--- config.mk ---
export PLATFORM = asap7
export DESIGN_NAME = motoro3_step_sequencer
export DESIGN_NICKNAME = d
export VERILOG_FILES = /design/src/rtl/motoro3_pkg.sv /design/src/rtl/motoro3_step_timer.sv /design/src/rtl/motoro3_step_sequencer.sv
export SDC_FILE = /design/constraint.sdc
export NUM_CORES = 1
export LEC_CHECK = 0
export BUFFER_PORTS_ARGS = -buffer_cell BUFx2_ASAP7_75t_R
export CELL_PAD_IN_SITES_DETAIL_PLACEMENT = 0
export CELL_PAD_IN_SITES_GLOBAL_PLACEMENT = 1
export CORE_UTILIZATION = 46
export CORNER = WC
export CTS_CLUSTER_SIZE = 20
export DETAILED_ROUTE_END_ITERATION = 12
export PLACE_DENSITY_LB_ADDON = 0.1
export SYNTH_ARGS = -nofsm -noshare
export SYNTH_HDL_FRONTEND = slang
export SYNTH_SLANG_ARGS = --single-unit
--- constraint.sdc ---
# times in ps, capacitances in fF
create_clock -name clk -period 1590 [get_ports clk]
set_input_delay 477 -clock clk [delete_from_list [all_inputs] [get_ports clk]]
set_output_delay 477 -clock clk [all_outputs]
set_load 0.5 [all_outputs]
--- src/rtl/motoro3_pkg.sv ---
// Shared definitions for the motoro3 step sequencer: FSM state encoding and
// the six-step commutation table (phase bit 0 = A, 1 = B, 2 = C).
package motoro3_pkg;

  localparam int unsigned PH_W   = 3;
  localparam int unsigned IDX_W  = 3;
  localparam int unsigned NSTEPS = 6;

  typedef enum logic [1:0] {
    ST_IDLE  = 2'd0,
    ST_ALIGN = 2'd1,
    ST_RAMP  = 2'd2,
    ST_RUN   = 2'd3
  } seq_state_e;

  // One commutation step: one-hot high-side and low-side phase selects.
  typedef struct packed {
    logic [PH_W-1:0] hi;
    logic [PH_W-1:0] lo;
  } comm_t;

  localparam comm_t COMM_TBL [NSTEPS] = '{
    '{hi: 3'b001, lo: 3'b010},   // 0: A high, B low
    '{hi: 3'b001, lo: 3'b100},   // 1: A high, C low
    '{hi: 3'b010, lo: 3'b100},   // 2: B high, C low
    '{hi: 3'b010, lo: 3'b001},   // 3: B high, A low
    '{hi: 3'b100, lo: 3'b001},   // 4: C high, A low
    '{hi: 3'b100, lo: 3'b010}    // 5: C high, B low
  };

  // Table lookup; illegal indices 6/7 select no phase at all.
  function automatic comm_t comm_lookup(input logic [IDX_W-1:0] idx);
    comm_lookup = '0;
    for (int i = 0; i < int'(NSTEPS); i++) begin
      if (idx == IDX_W'(i)) comm_lookup = COMM_TBL[i];
    end
  endfunction

endpackage

--- src/rtl/motoro3_step_timer.sv ---
// Step-period down-counter.
// Ports: clk/nRst (falling-edge clock, async active-low reset), enable_i (run
// request), state_i (sequencer state), step_len_i (period in clocks),
// cnt_o (current count), last1_o (combinational step-boundary strobe).
module motoro3_step_timer
  import motoro3_pkg::*;
#(
  parameter int unsigned CNT_W = 25
) (
  input  logic             clk,
  input  logic             nRst,
  input  logic             enable_i,
  input  seq_state_e       state_i,
  input  logic [CNT_W-1:0] step_len_i,
  output logic [CNT_W-1:0] cnt_o,
  output logic             last1_o
);

  logic [CNT_W-1:0] cnt_q, cnt_d;
  logic [CNT_W-1:0] reload;

  // Periods below two clocks would collapse the boundary strobe.
  assign reload = (step_len_i < CNT_W'(2)) ? CNT_W'(2) : step_len_i;

  // Next count: clear when stopped, load on IDLE exit, reload after the last clock.
  always_comb begin
    cnt_d = cnt_q;
    if (!enable_i) begin
      cnt_d = '0;
    end else if (state_i == ST_IDLE) begin
      cnt_d = reload;
    end else if (cnt_q == CNT_W'(1)) begin
      cnt_d = reload;
    end else begin
      cnt_d = cnt_q - CNT_W'(1);
    end
  end

  always_ff @(negedge clk or negedge nRst) begin
    if (!nRst) cnt_q <= '0;
    else       cnt_q <= cnt_d;
  end

  assign cnt_o   = cnt_q;
  assign last1_o = (cnt_q == CNT_W'(1)) && (state_i != ST_IDLE);

endmodule

--- src/rtl/motoro3_step_sequencer.sv ---
// Six-step BLDC commutation sequencer: IDLE -> ALIGN -> RAMP -> RUN.
// Ports: clk/nRst (falling-edge clock, async active-low reset); m3r_* run
// request, direction and step/ramp configuration; pwm chopping input;
// plLen/m3cnt/m3cntLast1 drive the PWM generator; stepIdx, mosHigh/mosLow
// gate selects (A/B/C) and seqState expose the sequencer state.
module motoro3_step_sequencer
  import motoro3_pkg::*;
#(
  parameter int unsigned CNT_W = 25,
  parameter int unsigned LEN_W = 16
) (
  input  logic             clk,
  input  logic             nRst,
  input  logic             m3r_enable,
  input  logic             m3r_dir,
  input  logic [CNT_W-1:0] m3r_stepLen,
  input  logic [LEN_W-1:0] m3r_plLenStart,
  input  logic [LEN_W-1:0] m3r_plLenTarget,
  input  logic [LEN_W-1:0] m3r_plLenInc,
  input  logic [3:0]       m3r_alignSteps,
  input  logic             pwm,
  output logic [LEN_W-1:0] plLen,
  output logic [CNT_W-1:0] m3cnt,
  output logic             m3cntLast1,
  output logic [2:0]       stepIdx,
  output logic [2:0]       mosHigh,
  output logic [2:0]       mosLow,
  output logic [1:0]       seqState
);

  seq_state_e       state_q, state_d;
  logic [LEN_W-1:0] pl_len_q, pl_len_d;
  logic [IDX_W-1:0] idx_q, idx_d;
  logic [3:0]       align_q, align_d;
  logic             boundary;
  logic [LEN_W:0]   ramp_sum;
  logic [IDX_W-1:0] idx_adv;
  comm_t            comm;

  motoro3_step_timer #(.CNT_W(CNT_W)) u_timer (
    .clk        (clk),
    .nRst       (nRst),
    .enable_i   (m3r_enable),
    .state_i    (state_q),
    .step_len_i (m3r_stepLen),
    .cnt_o      (m3cnt),
    .last1_o    (boundary)
  );

  // One extra bit so the ramp sum cannot wrap below the target.
  assign ramp_sum = {1'b0, pl_len_q} + {1'b0, m3r_plLenInc};

  // Mod-6 step advance in the requested direction.
  always_comb begin
    idx_adv = idx_q;
    if (!m3r_dir) idx_adv = (idx_q == IDX_W'(5)) ? '0 : idx_q + IDX_W'(1);
    else          idx_adv = (idx_q == '0) ? IDX_W'(5) : idx_q - IDX_W'(1);
  end

  // Next-state and register update logic.
  always_comb begin
    state_d  = state_q;
    pl_len_d = pl_len_q;
    idx_d    = idx_q;
    align_d  = align_q;
    if (!m3r_enable) begin
      state_d  = ST_IDLE;
      pl_len_d = '0;
      idx_d    = '0;
      align_d  = '0;
    end else begin
      unique case (state_q)
        ST_IDLE: begin
          state_d  = ST_ALIGN;
          pl_len_d = m3r_plLenStart;
          idx_d    = '0;
          align_d  = '0;
        end
        ST_ALIGN: begin
          if (boundary) begin
            if (align_q >= m3r_alignSteps) state_d = ST_RAMP;
            else                           align_d = align_q + 4'd1;
          end
        end
        ST_RAMP: begin
          if (boundary) begin
            idx_d = idx_adv;
            if (ramp_sum >= {1'b0, m3r_plLenTarget}) begin
              pl_len_d = m3r_plLenTarget;
              state_d  = ST_RUN;
            end else begin
              pl_len_d = ramp_sum[LEN_W-1:0];
            end
          end
        end
        ST_RUN: begin
          if (boundary) begin
            idx_d    = idx_adv;
            pl_len_d = m3r_plLenTarget;
          end
        end
        default: state_d = ST_IDLE;
      endcase
      // Recover from an illegal step index regardless of state.
      if (idx_q > IDX_W'(5)) idx_d = '0;
    end
  end

  always_ff @(negedge clk or negedge nRst) begin
    if (!nRst) begin
      state_q  <= ST_IDLE;
      pl_len_q <= '0;
      idx_q    <= '0;
      align_q  <= '0;
    end else begin
      state_q  <= state_d;
      pl_len_q <= pl_len_d;
      idx_q    <= idx_d;
      align_q  <= align_d;
    end
  end

  // Gate selects come straight from the table, so high and low never share a phase.
  assign comm       = comm_lookup(idx_q);
  assign mosLow     = (state_q == ST_IDLE) ? '0 : comm.lo;
  assign mosHigh    = (state_q == ST_IDLE) ? '0 : (comm.hi & {3{pwm}});
  assign plLen      = pl_len_q;
  assign stepIdx    = idx_q;
  assign m3cntLast1 = boundary;
  assign seqState   = state_q;

endmodule

Word level (Yosys, flattened, before mapping)

Cells that the tools add are included.

Bits in latches: 0
ROM bits: 0
RAM bits: 0
Input bits: 82
Register bits: 50
Memories: 0

Shifts and indexed selects: 0
Mux-type cells: 34
Multipliers: 0
Order comparisons: 4
Eq/ne operators: 20
Divide/modulo/power cells: 0
Bitwise logic cells: 1
Add/subtract/negate cells: 5
Reduce and logical (&&, ||, !) cells: 9

Operator list:

| cell                                                  | number |
|---|---|
| two-way mux 25 bit                                    | 4 |
| two-way mux 16 bit                                    | 4 |
| case mux 16 bit (3 select lines)                      | 1 |
| two-way mux 6 bit                                     | 5 |
| equality test 25 x 1 -> 1 bit, second input constant  | 1 |
| < comparator 25 x 2 -> 1 bit, second input constant   | 1 |
| subtractor 25 x 1 -> 25 bit, second input constant    | 1 |
| two-way mux 3 bit                                     | 8 |
| inequality test 3 bit, second input constant          | 6 |
| adder 16 x 16 -> 17 bit                               | 1 |
| greater-or-equal comparator 17 x 16 -> 1 bit          | 1 |
| two-way mux 4 bit                                     | 4 |
| two-way mux 2 bit                                     | 5 |
| inequality test 4 x 1 -> 1 bit, second input constant | 2 |
| inequality test 4 x 2 -> 1 bit, second input constant | 2 |
| case mux 4 bit (2 select lines)                       | 1 |
| equality test 3 x 2 -> 1 bit, second input constant   | 2 |
| equality test 3 bit, second input constant            | 2 |
| case mux 2 bit (3 select lines)                       | 1 |
| case mux 3 bit (2 select lines)                       | 1 |
| AND reduction 3 bit                                   | 2 |
| AND reduction 5 bit                                   | 1 |
| adder 4 x 1 -> 4 bit, second input constant           | 1 |
| equality test 2 bit, second input constant            | 2 |
| 14 further kinds                                      | 14 |

Logic depth before layout (Yosys ltp)

Gate-level depths: netlist of run 1.

Depth in word-level cells: 9
Depth in mapped cells: 17
Gate-level depth less buffers: 15

Modules after synthesis

A second synthesis of run 1 with hierarchy kept.

Cells, all modules: 589
Area, all modules: 75.845 µm²

By module, submodules not included:

| module                 | area each (µm²) | cells each | seq. area each (µm²) | times used |
|---|---|---|---|---|
| motoro3_step_sequencer | 49.499          | 392        | 9.477                | 1 |
| motoro3_step_timer     | 26.346          | 197        | 9.477                | 1 |

==> results of run 1 <==
==> kinds of logic (layout without fill, tap and decap cells) <==
group                    after synthesis  after routing  synth area share (%)
AND/OR/NAND/NOR                      224            226                  28.0
adder cells (fa/ha/maj)               14             14                  2.53
XOR/XNOR                              48             48                  10.2
AO/OA/AOI/OAI                        175            175                  25.8
flip-flops                            50             50                  25.1
other                                  1             50                0.0579
buffers and inverters                112            445                  8.22
==> stage by stage <==
step | hold WS (ps) | TNS (ps)
6_report | 112 | -4847
5_1_grt | 115 | -5169
4_1_cts | 111 | -4703
3_5_place_dp | 112 | -6721
3_3_place_gp | 109 | -6558
2_1_floorplan | 103 | -5708
==> final cells by class <==
cell class | count | area [um^2] | area share (%)
clock buffer | 5 | 0.510 | 0.483
clock inverter | 53 | 3.21 | 3.03
inverter | 83 | 3.91 | 3.70
multi-input combinational | 463 | 50.8 | 48.1
sequential | 50 | 19.0 | 17.9
tap | 94 | 2.74 | 2.59
tie | 50 | 2.19 | 2.07
timing repair buffer | 304 | 23.4 | 22.1
==> report_power, final <==
part           total [mW]  internal, mW  switching [mW]
Sequential         0.0229        0.0212         0.00154
Combinational      0.0534        0.0287          0.0236
Clock              0.0308        0.0107          0.0201
==> registers in the layout, summed over array words and instances (netlist names) <==
| name | cells |
|---|---|
| u_timer.cnt_o | 25 |
| seqState | 2 |
| stepIdx | 3 |
| plLen | 16 |
| align_q | 4 |
==> worst register-to-register path, delay by kind of cell (launching register included) <==
family / cells / stage delay [ps]
adder cells (fa/ha/maj): 2 / 109
AO/OA/AOI/OAI: 8 / 297
buffers and inverters: 3 / 118
AND/OR/NAND/NOR: 4 / 165
flip-flops: 1 / 111
==> cells in the mapped netlist (2+ instances only) <==
cell type    instances  area share (%)
INVx1               76             4.4
AO21x1              64             7.4
AND2x2              51             5.9
DFFASRHQNx1         50              25
AND3x1              47             5.4
XNOR2x2             37             7.9
AND4x1              34             4.6
NAND2x1             24             2.8
AO22x1              22             3.8
BUFx2               22             2.1
OA21x2              21             2.8
AOI21x1             17             2.6
OR2x2               17             2.0
OA211x2             16             2.5
MAJx2               13             2.3
OR3x1               10             1.2
AO21x2               9             1.2
NOR2x1               9             1.0
OR4x1                9             1.2
INVx2                8            0.62
XOR2x2               8             1.7
OAI21x1              7             1.1
OR5x1                6            0.93
AND4x2               5            0.77
AOI211x1             5             1.2
AOI221x1             4             1.1
BUFx6f               4            0.77
NAND3x1              4            0.85
AND5x1               3            0.46
AO32x1               3            0.46
XNOR2x1              3            0.69
OA222x2              2            0.46
OA31x2               2            0.58
==> cells in the final DEF (no fill, tap or decap), types with 6 or more instances in the layout <==
master,n
BUFx3,34
AND4x2,8
XNOR2x2,37
AND4x1,31
AND3x1,47
OR2x2,17
INVx1,117
BUFx2,262
AO21x1,61
AND2x2,49
AOI21x1,17
NOR2x1,9
BUFx6f,7
DFFASRHQNx1,50
OA211x2,16
AO22x1,22
NAND2x1,24
OR3x1,10
OAI21x1,7
OR5x1,6
MAJx2,13
INVx2,13
OA21x2,21
TIEHIx1,50
OR4x1,9
AO21x2,12
XOR2x2,8
==> repair_timing <==
action / 4_1_cts / 5_1_grt
setup buffers: 20 / 8
endpoints found under the setup margin: 28 / 38
gates cloned: 3 / 1
resized for setup: 36 / 13
pin swaps: 27 / 16
==> layer usage <==
layer  share of wire [%]  wire length [um]  vias up  track usage, %
M7                     0                 0        -               0
M6                     0                 0        0               0
M5                   4.2                88        0            3.52
M4                    10               211       99            3.44
M3                    52              1090      481            25.5
M2                    34               705     3947            24.0
M1                     -                 -     2917               -
==> path summary, 6_finish.rpt <==
check	slack, ps	cells after the start	to
min in group asynchronous	1167	1	plLen[13]$_DFFE_NN0P_
min	112	2	align_q[2]$_DFFE_NN0P_
min reg2reg	112	2	align_q[2]$_DFFE_NN0P_
max in group asynchronous	304	2	plLen[4]$_DFFE_NN0P_
max reg2reg	757	17	plLen[10]$_DFFE_NN0P_
max	-264	16	plLen[10]$_DFFE_NN0P_
==> impl_metrics.env, run 1 <==
export IMPL_outcome="complete, but fails checks"
export IMPL_violations="setup timing"
export IMPL_cp_data_required_time_ps=880
export IMPL_finalPower_mw=0.107
export IMPL_h_tree_depth=2
export IMPL_postRouteAntennaNets=0
export IMPL_cp_slowest_cell="XNOR2x2"
export IMPL_cp_top_family="compound AO/OA/AOI/OAI gates"
export IMPL_grt_pass1_wl_um=3290
export IMPL_grt_pass1_vias=7243
export IMPL_cts_hold_buf=0
export IMPL_cp_num_buf_inv=2
export IMPL_core_um2=162
export IMPL_reg2reg_from="plLen[0]$_DFFE_NN0P_"
export IMPL_synthFlopType="DFFASRHQNx1"
export IMPL_synthesis_area_um2=75.5
export IMPL_drc=0
export IMPL_antenna_cells=0
export IMPL_final_cell_count_no_fill=1102
export IMPL_die_x_um=14.8
export IMPL_first_iter_violations=162
export IMPL_place_inst=1015
export IMPL_endpoint_kind="register"
export IMPL_path_class="input port to register"
export IMPL_dp_hpwl_um=1650
export IMPL_via_per_inst=6.75
export IMPL_synth_seq_area_share_pct=25.1
export IMPL_die_y_um=14.8
export IMPL_ir_drop_mv=0.489
export IMPL_grtUsageTotal_pct=11.7
export IMPL_leakage_nw=1230
export IMPL_start_kind="input port"
export IMPL_max_cap_violations=0
export IMPL_hp_class="register to register"
export IMPL_yosys_register_bits=50
export IMPL_rsz0062_at_grt="true"
export IMPL_initial_utilization_pct=46.7
export IMPL_routedWlPerCell_um=1.90
export IMPL_final_util_pct=65.4
export IMPL_cellPowerDensity_nw_per_um2=1010
export IMPL_fillers=970
export IMPL_worstHoldStart="align_q[2]$_DFFE_NN0P_"
export IMPL_setup_ws_ps=-264
export IMPL_pin_count=135
export IMPL_overflow=0
export IMPL_rows=47
export IMPL_syn_area_per_cell_um2=0.121
export IMPL_crit_fanout=6
export IMPL_dieArea_um2=219
export IMPL_maxSlewHeadroom_pct=20.5
export IMPL_synthArstFlopShare_pct=100
export IMPL_first_pass_iters=4
export IMPL_synth_cells=624
export IMPL_wirelength_um=2090
export IMPL_slew_violations=0
export IMPL_synth_cell_types=45
export IMPL_place_congestion=0.585
export IMPL_dpl_worst_slack_ps=-400
export IMPL_clk_pin_slew_ps=21
export IMPL_final_hold_viol_count=0
export IMPL_port_buffers=134
export IMPL_cts_buffers=5
export IMPL_cts_tree="done"
export IMPL_cts_buffer_depth=2
export IMPL_grt_max_degree=30
export IMPL_critPathArrivalTime_ps=1144
export IMPL_cp_startpoint="m3r_plLenInc[0]"
export IMPL_crit_chain="BUFx12f -> AND2x4 -> FAx1 -> XNOR2x2 -> XNOR2x2 -> MAJx2 -> OA211x2 -> AOI221x1 -> OA222x2 -> OR4x1 -> AND5x1 -> OA31x2 -> BUFx6f -> AND4x2 -> AO21x1 -> AO21x1"
export IMPL_vias=7444
export IMPL_cts_sinks=50
export IMPL_clock_latency_ps=124
export IMPL_clock_skew_ps=12.8
export IMPL_crit_path_max_incr_delay_ps=68
export IMPL_dpl_instance_area_um2=98.8
export IMPL_fin_area_um2=106
export IMPL_yosysWarnings=1
export IMPL_worstMarginPinSlew_ps=254
export IMPL_drive_above_1_share_pct=51.9
export IMPL_area_growth_pct=39.9
export IMPL_setup_violations=28
export IMPL_clockRootBuffer="BUFx4"
export IMPL_fin_nets=1090
(Power assumes the default switching activity.)
==> run 2: changes to the inputs <==
--- a/config.mk
+++ b/config.mk
@@ -13,6 +13,7 @@
 export CTS_CLUSTER_SIZE = 20
 export DETAILED_ROUTE_END_ITERATION = 12
 export PLACE_DENSITY_LB_ADDON = 0.1
+export SETUP_SLACK_MARGIN = 5.0
 export SYNTH_ARGS = -nofsm -noshare
 export SYNTH_HDL_FRONTEND = slang
 export SYNTH_SLANG_ARGS = --single-unit
==> impl_metrics.env, run 2 (same netlist as run 1, synthesis figures left out) <==
export IMPL_crit_fanout=8
export IMPL_setup_violations=27
export IMPL_cts_tree="done"
export IMPL_place_inst=1013
export IMPL_r2r_cells=17
export IMPL_ir_drop_mv=0.504
export IMPL_finalPower_mw=0.109
export IMPL_grtUsageTotal_pct=11.7
export IMPL_area_growth_pct=39.6
export IMPL_routedWlPerCell_um=1.95
export IMPL_endpoint_kind="register"
export IMPL_leakage_nw=1250
export IMPL_first_pass_iters=4
export IMPL_whs_path_depth=2
export IMPL_overflow=0
export IMPL_clock_latency_ps=120
export IMPL_initial_utilization_pct=46.7
export IMPL_maxSlewHeadroom_pct=17.3
export IMPL_cp_num_buf_inv=2
export IMPL_rows=47
export IMPL_fin_area_um2=105
export IMPL_drive_above_1_share_pct=52.0
export IMPL_vias=7507
export IMPL_setup_tns_ps=-4919
export IMPL_r2r_setup_slack_ps=764
export IMPL_slew_violations=0
export IMPL_cts_buffer_depth=2
export IMPL_die_x_um=14.8
export IMPL_final_common_cell="BUFx2"
export IMPL_core_um2=162
export IMPL_dp_hpwl_um=1650
export IMPL_cts_buffers=5
export IMPL_cp_data_required_time_ps=876
export IMPL_cp_startpoint="m3r_plLenInc[0]"
export IMPL_final_hold_viol_count=0
export IMPL_cp_top_family="compound AO/OA/AOI/OAI gates"
export IMPL_endpoint="plLen[10]$_DFFE_NN0P_"
export IMPL_clock_skew_ps=11.9
export IMPL_path_class="input port to register"
export IMPL_setup_ws_ps=-267
export IMPL_worstSetupPathDepth=16
export IMPL_hp_class="register to register"
export IMPL_grt_max_degree=45
export IMPL_antenna_cells=0
export IMPL_cts_hold_buf=0
export IMPL_worstMarginPinSlew_ps=265
export IMPL_fin_nets=1085
export IMPL_clk_pin_slew_ps=21
export IMPL_place_congestion=0.616
export IMPL_cts_sinks=50
export IMPL_drc=0
export IMPL_start_kind="input port"
export IMPL_whs_ps=110
export IMPL_dpl_instance_area_um2=98.8
export IMPL_rsz0062_at_grt="true"
export IMPL_grt_pass1_wl_um=3290
export IMPL_critPathArrivalTime_ps=1143
export IMPL_h_tree_depth=2
export IMPL_port_buffers=134
export IMPL_via_per_inst=6.84
export IMPL_reg2reg_from="plLen[0]$_DFFE_NN0P_"
export IMPL_largest_reg_flops=25
export IMPL_wirelength_um=2140
export IMPL_max_cap_violations=0
export IMPL_layout_common_cells="252 x BUFx2, 114 x INVx1, 62 x AO21x1, 50 x DFFASRHQNx1, 50 x TIEHIx1"
export IMPL_cellPowerDensity_nw_per_um2=1040
export IMPL_clockRootBuffer="BUFx4"
export IMPL_grt_pass1_vias=7270
export IMPL_cp_slowest_cell="XNOR2x2"
export IMPL_r2r_end="plLen[10]$_DFFE_NN0P_"
export IMPL_postRouteAntennaNets=0
export IMPL_die_y_um=14.8
export IMPL_crit_chain="BUFx12f -> AND2x4 -> FAx1 -> XNOR2x2 -> XNOR2x2 -> MAJx2 -> OA211x2 -> AOI221x1 -> OA222x2 -> OR4x1 -> AND5x1 -> OA31x2 -> BUFx6f -> AND4x2 -> AO21x1 -> AO21x1"
export IMPL_crit_path_max_incr_delay_ps=68
export IMPL_outcome="complete, but fails checks"
export IMPL_dieArea_um2=219
export IMPL_first_iter_violations=165
export IMPL_pin_count=135
export IMPL_violations="setup timing"
export IMPL_final_cell_count_no_fill=1097
run 2: worst min-delay path, cell delays in order (launching register included):
cell and delay [ps]:
DFFASRHQNx1 90, OAI21x1 17, AND3x1 25
run 2: timing repair:
| action | CTS | global route |
|---|---|---|
| gates resized for setup | 44 | 25 |
| setup buffers | 11 | 17 |
| pin swaps | 17 | 11 |
| endpoints found under the setup margin | 29 | 44 |
| gates cloned | 5 | 1 |
run 2: area by class of cell:
| class | instances | area [um^2] |
|---|---|---|
| clock buffers | 6 | 0.948 |
| well taps | 94 | 2.74 |
| repair buffers | 299 | 23.4 |
| tie cells | 50 | 2.19 |
| fillers | 983 | 56.3 |
| flip-flops and latches | 50 | 19.0 |
| clock inverters | 52 | 2.33 |
| multi-input cells | 463 | 50.9 |
| inverters | 83 | 3.98 |
run 2: how the worst min path moves through the flow:
stage | startpoint | end | slack [ps]
4_1_cts | align_q[2]$_DFFE_NN0P_ | align_q[2]$_DFFE_NN0P_ | 109
6_report | align_q[2]$_DFFE_NN0P_ | align_q[2]$_DFFE_NN0P_ | 110
5_1_grt | align_q[2]$_DFFE_NN0P_ | align_q[2]$_DFFE_NN0P_ | 112
3_5_place_dp | align_q[2]$_DFFE_NN0P_ | align_q[2]$_DFFE_NN0P_ | 109
2_1_floorplan | plLen[0]$_DFFE_NN0P_ | plLen[0]$_DFFE_NN0P_ | 103
3_3_place_gp | align_q[2]$_DFFE_NN0P_ | align_q[2]$_DFFE_NN0P_ | 108
run 2: layer usage:
layer / wire (um) / vias to the layer above / share of wire, % / GRT usage, %
M5: 93 / 0 / 4.4 / 3.81
M4: 235 / 102 / 11 / 3.66
M2: 705 / 3998 / 33 / 23.5
M1: - / 2906 / - / -
M7: 0 / - / 0 / 0
M3: 1100 / 501 / 52 / 25.6
M6: 0 / 0 / 0 / 0
run 2: where the power goes:
part           total [mW]  switching, mW  internal (mW)
clock              0.0324         0.0180         0.0143
sequential         0.0229        0.00151         0.0213
combinational      0.0540         0.0240         0.0289
run 2: per-stage QoR:
step	setup slack [ps]	utilization, %
after detailed placement	-396	61.1
final	-267	65.2
after CTS	-261	64.5
after global routing	-274	65.2
after global placement	-385	61.1
after floorplan	-345	-
==> run 3: changes to the inputs <==
--- a/config.mk
+++ b/config.mk
@@ -6,13 +6,11 @@
 export NUM_CORES = 1
 export LEC_CHECK = 0
 export BUFFER_PORTS_ARGS = -buffer_cell BUFx2_ASAP7_75t_R
-export CELL_PAD_IN_SITES_DETAIL_PLACEMENT = 0
-export CELL_PAD_IN_SITES_GLOBAL_PLACEMENT = 1
-export CORE_UTILIZATION = 46
+export CORE_UTILIZATION = 61
 export CORNER = WC
 export CTS_CLUSTER_SIZE = 20
 export DETAILED_ROUTE_END_ITERATION = 12
-export PLACE_DENSITY_LB_ADDON = 0.1
+export PLACE_DENSITY = 0.89
 export SETUP_SLACK_MARGIN = 5.0
 export SYNTH_ARGS = -nofsm -noshare
 export SYNTH_HDL_FRONTEND = slang
==> impl_metrics.env, run 3 (same netlist as run 1, synthesis figures left out) <==
export IMPL_clock_skew_ps=17.4
export IMPL_comb_power_share_pct=48.9
export IMPL_cts_buffer_depth=2
export IMPL_core_um2=120
export IMPL_r2r_cells=17
export IMPL_final_common_cell="BUFx2"
export IMPL_setup_tns_ps=-5065
export IMPL_rsz0062_at_grt="true"
export IMPL_cts_sinks=50
export IMPL_final_cell_count_no_fill=1083
export IMPL_swShare_pct=42.1
export IMPL_vias=8230
export IMPL_die_x_um=13.1
export IMPL_ir_drop_mv=0.752
export IMPL_port_buffers=134
export IMPL_p_switching_mw=0.0479
export IMPL_rows=40
export IMPL_antenna_cells=0
export IMPL_clk_pin_slew_ps=22
export IMPL_reg2reg_from="plLen[0]$_DFFE_NN0P_"
export IMPL_leakage_nw=1240
export IMPL_drive_above_1_share_pct=51.8
export IMPL_grt_max_degree=51
export IMPL_routedWlPerCell_um=2.41
export IMPL_slew_violations=0
export IMPL_cp_data_required_time_ps=880
export IMPL_crit_path_max_incr_delay_ps=79
export IMPL_cp_slowest_cell="OR5x1"
export IMPL_outcome="complete, but fails checks"
export IMPL_cellPowerDensity_nw_per_um2=1080
export IMPL_clockRootBuffer="BUFx4"
export IMPL_worstMarginPinSlew_ps=262
export IMPL_max_cap_violations=0
export IMPL_endpoint="plLen[5]$_DFFE_NN0P_"
export IMPL_place_inst=992
export IMPL_initial_utilization_pct=63.2
export IMPL_overflow=0
export IMPL_grt_pass1_wl_um=3840
export IMPL_start_kind="input port"
export IMPL_cts_buffers=5
export IMPL_hp_class="register to register"
export IMPL_first_iter_violations=188
export IMPL_m2_length_um=655
export IMPL_whs_ps=112
export IMPL_finalPower_mw=0.114
export IMPL_wirelength_um=2610
export IMPL_path_class="input port to register"
export IMPL_dp_hpwl_um=1640
export IMPL_crit_fanout=9
export IMPL_fin_nets=1086
export IMPL_largest_reg_flops=25
export IMPL_setup_ws_ps=-276
export IMPL_cp_startpoint="m3r_plLenInc[0]"
export IMPL_whs_path_depth=2
export IMPL_die_y_um=13.1
export IMPL_critPathArrivalTime_ps=1155
export IMPL_dieArea_um2=172
export IMPL_layout_common_cells="251 x BUFx2, 116 x INVx1, 61 x AO21x1, 50 x DFFASRHQNx1, 50 x TIEHIx1"
export IMPL_place_congestion=0.574
export IMPL_postRouteAntennaNets=0
export IMPL_first_pass_iters=4
export IMPL_m3_length_um=1380
export IMPL_grtUsageTotal_pct=16.7
export IMPL_clock_latency_ps=127
export IMPL_area_growth_pct=39.2
export IMPL_clkPwrFrac_pct=30.9
export IMPL_final_hold_viol_count=0
export IMPL_wl_m4_um=405
export IMPL_endpoint_kind="register"
export IMPL_maxSlewHeadroom_pct=18.1
export IMPL_setup_violations=25
export IMPL_r2r_end="plLen[10]$_DFFE_NN0P_"
export IMPL_drc=0
export IMPL_r2r_setup_slack_ps=746
export IMPL_violations="setup timing"
export IMPL_crit_chain="BUFx12f -> AND2x4 -> FAx1 -> INVx1 -> MAJx2 -> OA211x2 -> AO21x1 -> AO21x2 -> OR3x1 -> AND3x1 -> OR5x1 -> OA31x2 -> BUFx6f -> AND3x1 -> AOI21x1 -> AO21x1"
export IMPL_pin_count=135
export IMPL_h_tree_depth=2
export IMPL_p_seq_share_pct=20.2
export IMPL_cts_tree="done"
export IMPL_via_per_inst=7.60
export IMPL_grt_pass1_vias=7967
export IMPL_intPower_mw=0.0647
[run 3: critical path, delay by kind of cell]
family                   cells  cell delay, ps
AO/OA/AOI/OAI                6             264
AND/OR/NAND/NOR              5             224
adder cells (fa/ha/maj)      2              95
buffers and inverters        3              90
[run 3: worst min path at each step]
stage	startpoint	to	slack (ps)
finish	align_q[2]$_DFFE_NN0P_	align_q[2]$_DFFE_NN0P_	112
global route	align_q[2]$_DFFE_NN0P_	align_q[2]$_DFFE_NN0P_	115
CTS	align_q[2]$_DFFE_NN0P_	align_q[2]$_DFFE_NN0P_	110
detailed placement	align_q[2]$_DFFE_NN0P_	align_q[2]$_DFFE_NN0P_	110
global placement	align_q[2]$_DFFE_NN0P_	align_q[2]$_DFFE_NN0P_	109
floorplan	plLen[0]$_DFFE_NN0P_	plLen[0]$_DFFE_NN0P_	103
[run 3: stage by stage]
stage	setup slack [ps]	cell area (um^2)	util, %
3_5_place_dp	-394	97.8	81.8
2_1_floorplan	-345	78.0	-
5_1_grt	-282	105	87.9
3_3_place_gp	-386	97.8	81.8
6_report	-276	105	87.9
4_1_cts	-260	104	86.6
[run 3: metal layers]
metal  vias to the layer above  track usage, %  share of wire [%]
M2                        4093            32.0                 25
M3                        1009            37.8                 53
M7                           -               0                  0
M1                        2906               -                  -
M4                         220            4.75                 16
M6                           0               0                  0
M5                           2            6.22                6.5
[run 3: timing repair]
item	in CTS	in global routing
hold buffers	0	0
endpoints found under the setup margin	29	41
gates resized for setup	36	24
cloned	3	0
pin swaps	22	5
setup buffers	15	24
[run 3: layout make-up]
type / count / area [um^2]
fillers: 396 / 14.4
clock buffers: 6 / 0.948
well taps: 80 / 2.33
tie cells: 50 / 2.19
repair buffers: 301 / 23.5
inverters: 83 / 3.92
clock inverters: 51 / 2.51
multi-input cells: 462 / 50.7
flip-flops and latches: 50 / 19.0
[run 3: power groups by stage]
stage | sequential, mW | clock (mW) | combinational [mW]
2_1_floorplan | 0.0235 | 0.00553 | 0.0350
3_3_place_gp | 0.0232 | 0.00553 | 0.0499
3_5_place_dp | 0.0233 | 0.00553 | 0.0509
4_1_cts | 0.0229 | 0.0338 | 0.0527
5_1_grt | 0.0230 | 0.0369 | 0.0572
6_report | 0.0230 | 0.0352 | 0.0557
